`src/rtl/noc_output_arbiter_if.sv`:
```
// Link bundle between the per-port input FIFOs and the shared output stage.
// Latency: none (wires only).
// Backpressure: in_ready per input port, out_ready from the downstream link.
// Ports: in_valid/in_packet/in_ready (NUM_IN request side), out_valid/out_packet/out_ready (link side).
interface noc_output_arbiter_if #(
  parameter int NUM_IN = 4,
  parameter int PKT_W  = 14
);
  logic [NUM_IN-1:0]       in_valid;
  logic [NUM_IN*PKT_W-1:0] in_packet;
  logic [NUM_IN-1:0]       in_ready;
  logic                    out_valid;
  logic [PKT_W-1:0]        out_packet;
  logic                    out_ready;

  // master: the environment (input FIFOs + link register); slave: the arbiter
  modport master (
    output in_valid, in_packet, out_ready,
    input  in_ready, out_valid, out_packet
  );
  modport slave (
    input  in_valid, in_packet, out_ready,
    output in_ready, out_valid, out_packet
  );
endinterface

```
`src/rtl/noc_output_arbiter.sv`:
```
// Round-robin packet-locked arbiter sharing one router output link among NUM_IN inputs.
// Latency: 1 cycle arbitration, then 1 cycle input-to-out_valid; 1 flit/cycle while locked.
// Backpressure: in_ready only to the granted port, and only when the output register can take a flit.
// Ports: clk, rst (sync, active-high); bus (slave modport: per-port flit inputs, registered output);
//        grant_id (current/last grant), busy (locked), timeout_err (forced-release pulse), pkt_count.
module noc_output_arbiter #(
  parameter int NUM_IN    = 4,
  parameter int PKT_W     = 14,
  parameter int MAX_FLITS = 16
) (
  input  logic                      clk,
  input  logic                      rst,
  noc_output_arbiter_if.slave       bus,
  output logic [$clog2(NUM_IN)-1:0] grant_id,
  output logic                      busy,
  output logic                      timeout_err,
  output logic [15:0]               pkt_count
);
  localparam int GW = $clog2(NUM_IN);

  typedef enum logic {IDLE, LOCKED} state_t;

  state_t           state, state_nxt;
  logic [GW-1:0]    rr_ptr, rr_nxt, grant_nxt, sel;
  logic [7:0]       flit_cnt, flit_cnt_nxt;
  logic             out_valid_q, out_valid_nxt;
  logic [PKT_W-1:0] out_packet_q, out_packet_nxt;
  logic             timeout_nxt;
  logic [15:0]      pkt_count_nxt;
  logic             req_any, can_load, acc, last_slot, force_eop, release_pkt;
  logic [PKT_W-1:0] acc_flit;
  int               sel_idx;

  // Rotating priority search: walk offsets high to low so the smallest
  // offset from rr_ptr with a request is the one left in sel.
  always_comb begin
    sel     = rr_ptr;
    req_any = 1'b0;
    sel_idx = 0;
    for (int k = NUM_IN - 1; k >= 0; k--) begin
      sel_idx = int'(rr_ptr) + k;
      if (sel_idx >= NUM_IN) sel_idx = sel_idx - NUM_IN;
      if (bus.in_valid[sel_idx]) begin
        sel     = GW'(sel_idx);
        req_any = 1'b1;
      end
    end
  end

  // The output register can take a new flit if empty or draining this cycle.
  assign can_load  = !out_valid_q || bus.out_ready;
  assign acc_flit  = bus.in_packet[int'(grant_id)*PKT_W +: PKT_W];
  assign acc       = (state == LOCKED) && can_load && bus.in_valid[grant_id];
  assign last_slot = ({1'b0, flit_cnt} + 9'd1) == 9'(MAX_FLITS);
  assign force_eop = acc && !acc_flit[0] && last_slot;
  assign release_pkt = acc && (acc_flit[0] || last_slot);

  always_comb begin
    bus.in_ready = '0;
    if (state == LOCKED && can_load) bus.in_ready[grant_id] = 1'b1;
  end

  always_comb begin
    state_nxt      = state;
    grant_nxt      = grant_id;
    rr_nxt         = rr_ptr;
    flit_cnt_nxt   = flit_cnt;
    out_valid_nxt  = out_valid_q;
    out_packet_nxt = out_packet_q;
    timeout_nxt    = 1'b0;
    pkt_count_nxt  = pkt_count;

    if (out_valid_q && bus.out_ready) out_valid_nxt = 1'b0;
    if (acc) begin
      // A new flit overrides the drain above; the watchdog slot closes the packet.
      out_valid_nxt  = 1'b1;
      out_packet_nxt = {acc_flit[PKT_W-1:1], acc_flit[0] | last_slot};
      flit_cnt_nxt   = flit_cnt + 8'd1;
    end

    case (state)
      IDLE: begin
        if (req_any) begin
          state_nxt    = LOCKED;
          grant_nxt    = sel;
          flit_cnt_nxt = 8'd0;
        end
      end
      LOCKED: begin
        if (release_pkt) begin
          state_nxt     = IDLE;
          rr_nxt        = (grant_id == GW'(NUM_IN - 1)) ? '0 : grant_id + GW'(1);
          pkt_count_nxt = pkt_count + 16'd1;
          timeout_nxt   = force_eop;
        end
      end
      default: state_nxt = IDLE;
    endcase
  end

  always_ff @(posedge clk) begin
    if (rst) begin
      state        <= IDLE;
      grant_id     <= '0;
      rr_ptr       <= '0;
      flit_cnt     <= 8'd0;
      out_valid_q  <= 1'b0;
      out_packet_q <= '0;
      timeout_err  <= 1'b0;
      pkt_count    <= 16'd0;
    end else begin
      state        <= state_nxt;
      grant_id     <= grant_nxt;
      rr_ptr       <= rr_nxt;
      flit_cnt     <= flit_cnt_nxt;
      out_valid_q  <= out_valid_nxt;
      out_packet_q <= out_packet_nxt;
      timeout_err  <= timeout_nxt;
      pkt_count    <= pkt_count_nxt;
    end
  end

  assign busy           = (state == LOCKED);
  assign bus.out_valid  = out_valid_q;
  assign bus.out_packet = out_packet_q;
endmodule

```
`src/flat_wrapper.sv`:
```
// flat-port wrapper written by rule: the top's interface ports become plain ports
module noc_output_arbiter_flat 
#(
  parameter int NUM_IN    = 4,
  parameter int PKT_W     = 14,
  parameter int MAX_FLITS = 16
)
  (clk, rst, grant_id, busy, timeout_err, pkt_count, bus_in_valid, bus_in_packet, bus_out_ready, bus_in_ready, bus_out_valid, bus_out_packet);
  noc_output_arbiter_if #(.NUM_IN(NUM_IN), .PKT_W(PKT_W)) bus_i ();
  input  logic clk;
  input  logic rst;
  output logic [$clog2(NUM_IN)-1:0] grant_id;
  output logic busy;
  output logic timeout_err;
  output logic [15:0] pkt_count;
  input wire logic [$bits(bus_i.in_valid)-1:0] bus_in_valid;
  input wire logic [$bits(bus_i.in_packet)-1:0] bus_in_packet;
  input wire logic [$bits(bus_i.out_ready)-1:0] bus_out_ready;
  output wire logic [$bits(bus_i.in_ready)-1:0] bus_in_ready;
  output wire logic [$bits(bus_i.out_valid)-1:0] bus_out_valid;
  output wire logic [$bits(bus_i.out_packet)-1:0] bus_out_packet;
  assign bus_i.in_valid = bus_in_valid;
  assign bus_i.in_packet = bus_in_packet;
  assign bus_i.out_ready = bus_out_ready;
  assign bus_in_ready = bus_i.in_ready;
  assign bus_out_valid = bus_i.out_valid;
  assign bus_out_packet = bus_i.out_packet;
  noc_output_arbiter #(.NUM_IN(NUM_IN), .PKT_W(PKT_W), .MAX_FLITS(MAX_FLITS)) u_core (.clk(clk), .rst(rst), .bus(bus_i), .grant_id(grant_id), .busy(busy), .timeout_err(timeout_err), .pkt_count(pkt_count));
endmodule
```
`config.mk`:
```
export PLATFORM = ihp-sg13g2
export DESIGN_NAME = noc_output_arbiter_flat
export DESIGN_NICKNAME = d
export VERILOG_FILES = /design/src/rtl/noc_output_arbiter_if.sv /design/src/rtl/noc_output_arbiter.sv /design/src/flat_wrapper.sv
export SDC_FILE = /design/constraint.sdc
export NUM_CORES = 1
export LEC_CHECK = 0
export ABC_AREA = 1
export BUFFER_PORTS_ARGS = -buffer_cell sg13g2_buf_2
export CAP_MARGIN = 15
export CORE_MARGIN = 20
export CORE_UTILIZATION = 46
export CTS_CLUSTER_SIZE = 5
export DETAILED_ROUTE_END_ITERATION = 12
export HOLD_SLACK_MARGIN = 0.08
export PLACE_DENSITY = 0.83
export SLEW_MARGIN = 20
export SYNTH_ARGS = -nofsm -noshare
export SYNTH_HDL_FRONTEND = slang
export SYNTH_SLANG_ARGS = --single-unit
```
`constraint.sdc`:
```
create_clock -name clk -period 1.1 [get_ports clk]
set_input_delay 0.22 -clock clk [delete_from_list [all_inputs] [get_ports clk]]
set_output_delay 0.22 -clock clk [all_outputs]
set_load 0.005 [all_outputs]
```
Word-level counts from Yosys, hierarchy flattened
Index checks and enable logic that the tools add are counted.
W data, S select, Z words.
{"block": "op_classes", "shifts": 1, "multipliers": 1, "eq_ne": 2, "n_lt_le_gt_ge": 10, "bitwise": 3, "n_addsub": 11, "n_reduce_logical": 15, "n_mux": 38}
{"operator": "$lt A32 B4 Y1 const B", "count": 4}
{"operator": "$mux W32", "count": 4}
{"operator": "$ge A32 B4 Y1 const B", "count": 3}
{"operator": "$sub A32 B4 Y32 const B", "count": 3}
{"operator": "$shiftx A56 B32 Y14", "count": 1}
{"operator": "$mux W8", "count": 3}
{"operator": "$mux W1", "count": 18}
{"operator": "$add A16 B1 Y16 const B", "count": 1}
{"operator": "$bmux W1 S2", "count": 5}
{"operator": "$mux W2", "count": 5}
{"operator": "$add A8 B1 Y9 const B", "count": 1}
{"operator": "$eq A9 B5 Y1 const B", "count": 1}
{"operator": "$add A8 B1 Y8 const B", "count": 1}
{"operator": "$logic_and A1 B1 Y1", "count": 7}
{"operator": "$add A2 B2 Y3 const B", "count": 2}
{"operator": "$mul A2 B3 Y5 const B", "count": 1}
{"operator": "$mux W4", "count": 1}
{"operator": "$reduce_and A2 Y1", "count": 2}
{"operator": "$sub A2 B3 Y4 const B", "count": 1}
{"operator": "$add A2 B1 Y3 const B", "count": 1}
{"operator": "$ge A2 B3 Y1 const B", "count": 1}
{"operator": "$lt A2 B3 Y1 const B", "count": 1}
{"operator": "$reduce_or A3 Y1", "count": 1}
{"operator": "$add A2 B1 Y2 const B", "count": 1}
{"operator": "other kinds (9)", "count": 12}
{"block": "word_totals", "out_inout_bits": 39, "wordCells": 89, "inputBits": 63, "reg_bits": 45}

Longest topological paths before layout
Gate-level depths: netlist of the first run.
{"block": "depth", "word_depth": 12, "mapped_depth": 12, "ltp_nobuf": 11}

Least setup slack after synthesis of the first run
OpenSTA, ideal clock, no wires.
{"block": "synth_timing", "path_type": "reg-to-reg", "from": "register u_core.grant_id[1]", "to": "register u_core.pkt_count[15]", "required_ps": 979, "arrival_time_ps": 1040, "slack_ps": -61, "setup_ps": 121, "period_less_slack_ps": 1161, "path_buffers": 1, "stages_incl_launch_ff": 12, "cell_sequence": "dfrbpq_1 -> buf_8 -> nor2_2 -> nand2_1 -> nand2_1 -> nor2_1 -> nor2_2 -> nand3_1 -> nor3_2 -> nand2_2 -> nand2b_1 -> nor2b_1"}
{"block": "synth_between", "elab_chain_len": 5, "word_cells_on_any_way": 8, "classes_between": "1 x mul; 1 x shift; 2 x mux; 4 x reduce/logical"}
{"element": "from (decl)", "line_no": "noc_output_arbiter.sv:14", "source": "output logic [$clog2(NUM_IN)-1:0] grant_id,"}
{"element": "from (signal assigned)", "line_no": "noc_output_arbiter.sv:113", "source": "grant_id <= grant_nxt;"}
{"element": "$mul A2 B3 Y5 or $bmux W1 S2 (tied branches)", "line_no": "noc_output_arbiter.sv:52, noc_output_arbiter.sv:53"}
{"element": "$shiftx A56 B32 Y14 or $mux W1 (tied branches)", "line_no": "noc_output_arbiter.sv:52, noc_output_arbiter.sv:53"}
{"element": "$logic_or A1 B1 Y1 or $logic_and A1 B1 Y1 (tied branches)", "line_no": "noc_output_arbiter.sv:56, noc_output_arbiter.sv:53"}
{"element": "$logic_and A1 B1 Y1 (*)", "line_no": "noc_output_arbiter.sv:56", "source": "assign release_pkt = acc && (acc_flit[0] || last_slot);"}
{"element": "$reduce_and A2 Y1 (no line) (*)"}
{"element": "to (signal assigned)", "line_no": "noc_output_arbiter.sv:119", "source": "pkt_count <= pkt_count_nxt;"}
{"element": "to (decl)", "line_no": "noc_output_arbiter.sv:17", "source": "output logic [15:0] pkt_count"}
Mark *: on every way between the ends. The rest lies on a longest branch, timed or not. The select of a mux whose other input is x is not followed.
A chain may end at the register's enable or synchronous reset.

Worst setup path in the final report of the first run
{"block": "layout_timing", "from": "register u_core.flit_cnt[2]", "to": "register u_core.pkt_count[15]"}
{"block": "layout_between", "elab_chain_len": 5}
{"element": "from (decl)", "line_no": "noc_output_arbiter.sv:25", "source": "logic [7:0] flit_cnt, flit_cnt_nxt;"}
{"element": "from (signal assigned)", "line_no": "noc_output_arbiter.sv:115", "source": "flit_cnt <= flit_cnt_nxt;"}
{"element": "$add A8 B1 Y9", "line_no": "noc_output_arbiter.sv:54", "source": "assign last_slot = ({1'b0, flit_cnt} + 9'd1) == 9'(MAX_FLITS);"}
{"element": "$eq A9 B5 Y1", "line_no": "noc_output_arbiter.sv:54"}
{"element": "$logic_or A1 B1 Y1", "line_no": "noc_output_arbiter.sv:56"}
{"element": "$logic_and A1 B1 Y1", "line_no": "noc_output_arbiter.sv:56"}
{"element": "$reduce_and A2 Y1 (no line)"}
No other way between the ends.

==> flow_summary_export.csv, run 1 <==
group,metric,value,unit
outcome,status,"finished, violations left",
outcome,violations,"negative setup slack",
global_routing,grt_pass1_vias,3174,
yosys,ys_seq_elements,45,
yosys,synth_cell_types,26,
final_layout,fill_cells,354,
timing,fmax,0.7478,GHz
timing,finalWorstSetupSlack,-237.3,ps
route,dr_wl_metal3,5761,µm
yosys,synth_area_leaders,"dfrbpq_1, nand2_1, a21oi_1",
route,metal4_length,1588,µm
placement,place_inst,549,
yosys,synth_compound_area_share,15.19,%
yosys,syn_inst,333,
global_routing,grt_max_degree,9,
worst_hold_path,hold_class,"in2reg",
power,max-vdd-ir-drop,5.980,mV
die,dieWidth,140.7,µm
yosys,yosysTopAreaCell,"dfrbpq_1",
setup_path,timing.rr.end,"u_core.pkt_count[15]$_SDFFE_PP0P_",
route,drt-metal2-wl,8708,µm
setup_path,r2r_cells,9,
setup_path,path_class,"reg2reg",
yosys,synthMuxAreaShare,0,%
placement,dp_hpwl,10200,µm
setup_path,critPathArrivalTime,1450,ps
yosys,synth_comb_area_leader,"simple AND/OR/NAND/NOR gates",
route,firstDrtPassIters,5,
clock_network,clockBufferDepth,2,
timing,drv_fanout,0,
yosys,synth_xor_area_share,1.867,%
yosys,seq_area_frac_synth,47.27,%
yosys,yosys_warnings,1,
final_layout,final_nets,661,
setup_path,cp_num_buf_inv,0,
route,via_per_inst,5.783,
timing,slew_headroom,91.37,%
clock_network,ctsHoldBuffers,0,
route,postRouteAntennaNets,0,
clock_network,clk_latency,240,ps
timing,fin_tns_setup,-6008,ps
setup_path,end_kind,"register",
setup_path,critPathRequiredTime,1220,ps
timing,fin_crit,1337,ps
timing,finClkSkew,10.22,ps
setup_path,worstSetupStartpointType,"register",
route,wire_per_inst,26.64,µm
final_layout,fin_area,7575,µm²
route,wl,16070,µm
placement,gp_congestion,0.5484,
die,fp.dieH,140.7,µm
yosys,post_synth.cell_area_avg,14.01,µm²
clock_network,cts_sinks,45,
route,route.detailed.drc,0,
power,p_leak,0.1840,µW
global_routing,antenna_found_initial,0,
setup_path,reg2reg_slack,-240,ps
route,vias,3487,
yosys,yosysTopAreaCellShare,47.27,%
setup_path,cp_max_fo,4,
die,dieArea,19800,µm²
setup_path,r2r_start,"u_core.flit_cnt[2]$_SDFF_PP0_",
setup_path,crit_chain,"nand2_1 -> nor3_2 -> nand2_1 -> nand2_2 -> nand3_1 -> nor3_2 -> nand2_2 -> nand2b_1 -> nor2b_1",
placement,pre_cts_slack,-222.9,ps
yosys,ys_top_cells_by_count,"nand2_1, nor2_1, dfrbpq_1, a21oi_1, inv_1",
yosys,synth-main-ff-cell,"dfrbpq_1",
worst_hold_path,min_path_cells,5,
global_routing,grt_usage,9.365,%
die,start_util,49.21,%
die,core-area,9480,µm²
timing,rsz0062_at_grt,"true",
clock_network,root_buffer,"buf_4",
setup_path,max_stage_delay,210,ps
final_layout,diodes,0,
die,num_io_pins,102,
final_layout,layout.cells.non_filler,603,
placement,port_buffers,101,
clock_network,cts_tree,"done",
worst_hold_path,hp-start,"bus_in_packet[44]",
worst_hold_path,hold_path_end,"u_core.bus.out_packet[2]$_SDFFE_PP0P_",
global_routing,grt_pass1_wl,20750,µm
run,drv_cap,0,
die,taps,0,
yosys,synthesis.area,4665,µm²
timing,drv_slew,0,
timing,setup_viol,49,
placement,placed_area,6439,µm²
setup_path,cp_top_family,"simple AND/OR/NAND/NOR gates",
clock_network,cts_htree_levels,3,
yosys,synth.most_common_cell,"nand2_1",
final_layout,area_delta_synth_final,62.39,%
clock_network,clk_pin_slew,60,ps
route,drt-initial-drc-count,329,
die,placementRows,25,
setup_path,cpMaxStageDelayCell,"dfrbpq_1",
timing,tightest_slew,216.4,ps
final_layout,drive_gt1_share,43.12,%
timing,final_hold_viol_count,0,
clock_network,numCtsBuffers,9,
yosys,synthSimpleGateAreaFrac,28.59,%
global_routing,gr-total-overflow,0,
power,power.density_cell_area,597.8,nW/µm²
timing,fin_crit_sh,121.6,%
-- worst max-delay path by stage --
stage	start	end	slack, ps	cells past startpoint
5_1_grt	u_core.flit_cnt[1]$_SDFF_PP0_	u_core.pkt_count[15]$_SDFFE_PP0P_	-280	9
3_5_place_dp	u_core.grant_id[0]$_SDFFE_PP0P_	u_core.bus.out_packet[9]$_SDFFE_PP0P_	-220	11
4_1_cts	u_core.grant_id[1]$_SDFFE_PP0P_	u_core.pkt_count[15]$_SDFFE_PP0P_	-90	10
2_1_floorplan	u_core.grant_id[1]$_SDFFE_PP0P_	u_core.pkt_count[15]$_SDFFE_PP0P_	-50	11
3_3_place_gp	u_core.grant_id[0]$_SDFFE_PP0P_	u_core.pkt_count[15]$_SDFFE_PP0P_	-100	10
6_report	u_core.flit_cnt[2]$_SDFF_PP0_	u_core.pkt_count[15]$_SDFFE_PP0P_	-240	9
-- cells by family after synthesis --
kind of cell	Yosys count
buffers and inverters	46
other	1
DFF	45
AOI/OAI and AO/OA	73
xor gates and xnor gates	6
and+or+nand+nor	162
-- flip-flops by register name, summed over array words and instances, names as in the netlist --
| signal | flops |
|---|---|
| u_core.pkt_count | 16 |
| u_core.bus.out_packet | 14 |
| u_core.flit_cnt | 8 |
| u_core.grant_id | 2 |
| u_core.rr_ptr | 2 |
| u_core.bus.out_valid | 1 |
| u_core.busy | 1 |
| u_core.timeout_err | 1 |
-- area by class of cell --
cell class	instances	area, µm²	area share (%)
multi-input cells	241	2517	33.22
flip-flops and latches	45	2221	29.32
repair buffers	225	2128	28.10
tie cells	45	326.6	4.311
inverters	31	206.8	2.731
clock buffers	13	159.7	2.108
clock inverters	3	16.33	0.2156
-- per-stage QoR --
| stage | utilization, % | power [µW] | hold WS [ps] |
|---|---|---|---|
| finish | 79.90 | 4528 | 284.8 |
| global route | 79.90 | 4684 | 273.4 |
| floorplan | - | 2916 | 270.2 |
| CTS | 75.67 | 4299 | 252.2 |
| global placement | 67.77 | 3291 | 288.8 |
| detailed placement | 67.92 | 3329 | 297.4 |
-- cells in the final DEF, fill, tap and decap left out, types with 2 or more instances in the layout --
cell type and count:
dfrbpq_2 9, nor3_2 17, nor2_1 24, a21oi_1 25
inv_4 2, nand2_2 28, buf_4 9, nor2b_1 4
o21ai_1 7, nor2b_2 6, a21oi_2 15, buf_8 12
and2_1 3, buf_16 2, nor2_2 27, inv_1 23
buf_1 92, dfrbpq_1 36, nand3_1 15, a22oi_1 26
nand2_1 28, nor3_1 5, tiehi 45, xnor2_1 5
buf_2 123, inv_2 8, nand2b_1 2
-- power by group --
| part | internal (µW) | switching [µW] |
|---|---|---|
| Combinational | 663 | 696 |
| Clock | 350 | 406 |
| Sequential | 2350 | 57.5 |
| Total | 3370 | 1160 |
-- metal layers --
metal,vias up,part of all wire [%],GRT usage (%)
Metal1,1646,-,-
Metal2,1610,54,26.56
Metal3,229,36,11.82
Metal4,2,9.9,1.168
Metal5,-,0.050,0
-- worst register-to-register path: cells and delay by family, from the launching register on --
kind / cells / stage delay, ps
flops: 1 / 210
simple gates: 9 / 990
-- repair_timing --
| item | in CTS | in global routing |
|---|---|---|
| setup endpoints to repair | 48 | 48 |
| setup buffers | 22 | 22 |
| resized for setup | 85 | 67 |
| pin swaps | 25 | 34 |
(Power assumes the default switching activity.)
==> run 2, diff against run 1 <==
Settings changed: SKIP_CTS_REPAIR_TIMING set to 1.
==> flow_summary_export.csv, run 2 (synthesis gave the netlist of run 1 again) <==
group,metric,value,unit
global_routing,grt_usage,8.172,%
timing,tightest_slew,249.7,ps
timing,fmax,0.7209,GHz
setup_path,path_class,"reg2reg",
placement,placed_area,6439,µm²
power,switching_power,1091,µW
timing,holdWs,278.6,ps
power,clkPwrFrac,16.5,%
route,drt-initial-drc-count,235,
die,num_io_pins,102,
final_layout,largest_reg_flops,16,
worst_hold_path,min_path_cells,3,
timing,fin_crit_sh,126.1,%
timing,rsz0062_at_grt,"true",
setup_path,end_kind,"register",
outcome,status,"finished, violations left",
global_routing,grt_pass1_vias,2933,
timing,setup_viol,42,
timing,slew_headroom,90.04,%
setup_path,cpMaxStageDelayCell,"nor3_1",
global_routing,antenna_found_initial,0,
global_routing,gr-total-overflow,0,
route,via_per_inst,5.595,
final_layout,fill_cells,356,
final_layout,fin_area,7408,µm²
route,dr_wl_metal3,5287,µm
final_layout,diodes,0,
setup_path,worstSetupStartpointType,"register",
die,start_util,49.21,%
power,p_sw_share,24.63,%
power,max-vdd-ir-drop,9.279,mV
run,drv_cap,0,
clock_network,cts_sinks,45,
final_layout,drive_gt1_share,40.68,%
route,metal4_length,927,µm
clock_network,clk_pin_slew,60,ps
power,seq_power_share,54.4,%
timing,drv_slew,0,
final_layout,regMostFlops,"u_core.pkt_count",
final_layout,final_nets,648,
outcome,violations,"negative setup slack",
timing,fin_crit,1387,ps
power,p_leak,0.1923,µW
die,fp.dieH,140.7,µm
route,drt-metal2-wl,7926,µm
setup_path,path_common_cell,"nand2_1",
clock_network,root_buffer,"buf_4",
placement,port_buffers,101,
route,wire_per_inst,23.97,µm
die,placementRows,25,
setup_path,max_stage_delay,230,ps
worst_hold_path,hold_class,"in2reg",
clock_network,clockBufferDepth,2,
setup_path,cp_max_fo,4,
final_layout,layout.cells.non_filler,590,
setup_path,critPathArrivalTime,1500,ps
global_routing,grt_max_degree,9,
die,core-area,9480,µm²
placement,gp_congestion,0.5484,
global_routing,grt_pass1_wl,18240,µm
placement,dp_hpwl,10200,µm
die,dieArea,19800,µm²
die,dieWidth,140.7,µm
route,wl,14140,µm
timing,finClkSkew,13.47,ps
final_layout,final_common_cell,"buf_2",
timing,final_hold_viol_count,0,
final_layout,layout_common_cells,"buf_2, buf_1, tiehi",
clock_network,cts_tree,"done",
route,firstDrtPassIters,4,
route,route.detailed.drc,0,
route,postRouteAntennaNets,0,
placement,place_inst,549,
setup_path,crit_chain,"nand2_1 -> nor3_1 -> nand2_1 -> nand2_2 -> nand3_1 -> nor3_2 -> buf_1 -> o21ai_1 -> nor2b_2",
die,taps,0,
final_layout,area_delta_synth_final,58.81,%
clock_network,clk_latency,240,ps
timing,drv_fanout,0,
clock_network,numCtsBuffers,9,
clock_network,cts_htree_levels,3,
power,power_frac_comb,29.1,%
power,power.density_cell_area,598.1,nW/µm²
setup_path,critPathRequiredTime,1210,ps
route,vias,3301,
power,p_int,3339,µW
setup_path,r2r_cells,9,
timing,finalWorstSetupSlack,-287.1,ps
## run 2: changes by cell type in the layout (fill, tap and decap cells not counted), moves of 2 or more
cell,change
nor2_2,-8
inv_1,+2
nor2_1,+8
a21oi_2,+6
buf_2,-3
buf_1,-9
a21oi_1,-6
dfrbpq_2,-2
nand2_1,+9
nor3_1,+2
nor3_2,-2
dfrbpq_1,+2
nand2_2,-9
## run 2: worst paths after layout
path	start	end	slack (ps)
max	u_core.flit_cnt[2]$_SDFF_PP0_	u_core.pkt_count[14]$_SDFFE_PP0P_	-290
max reg2reg	u_core.flit_cnt[2]$_SDFF_PP0_	u_core.pkt_count[14]$_SDFFE_PP0P_	-290
min	rst	u_core.bus.out_packet[6]$_SDFFE_PP0P_	280
min reg2reg	u_core.bus.out_packet[6]$_SDFFE_PP0P_	u_core.bus.out_packet[6]$_SDFFE_PP0P_	310
## run 2: power groups by stage
stage                     registers (µW)  logic, µW  clock network, µW
after detailed placement            2430        901                  0
after global routing                2410       1380                803
final                               2410       1290                729
after global placement              2420        868                  0
after CTS                           2400        906                736
after floorplan                     2420        497                  0
## run 2: stage by stage
stage / worst slack [ps] / util, % / power [µW] / setup TNS [ps]
2_1_floorplan: -53.49 / - / 2916 / -210.3
3_3_place_gp: -100.2 / 67.77 / 3291 / -2172
3_5_place_dp: -222.9 / 67.92 / 3329 / -4886
4_1_cts: -244.0 / 69.78 / 4039 / -6460
5_1_grt: -363.8 / 78.14 / 4596 / -9072
6_report: -287.1 / 78.14 / 4431 / -5964
## run 2: area by class of cell
class / instances / area (µm²) / share of cell area, %
clock inverter: 3 / 16.33 / 0.2204
timing repair buffer: 212 / 2012 / 27.16
sequential: 45 / 2217 / 29.93
clock buffer: 13 / 159.7 / 2.155
inverter: 31 / 199.6 / 2.694
multi-input combinational: 241 / 2477 / 33.43
tie: 45 / 326.6 / 4.409
## run 2: per-layer routing
layer	vias up	share of wire, %	track usage, %
Metal3	169	37	11.11
Metal4	0	6.6	0.2623
Metal5	-	0	0
Metal2	1511	56	22.89
Metal1	1621	-	-
## run 2: critical path, delay by kind of cell, from the launching register on
kind	cells	cell delay, ps
buf+inv	1	110
compound gates	1	70
simple gates	7	880
flops	1	210
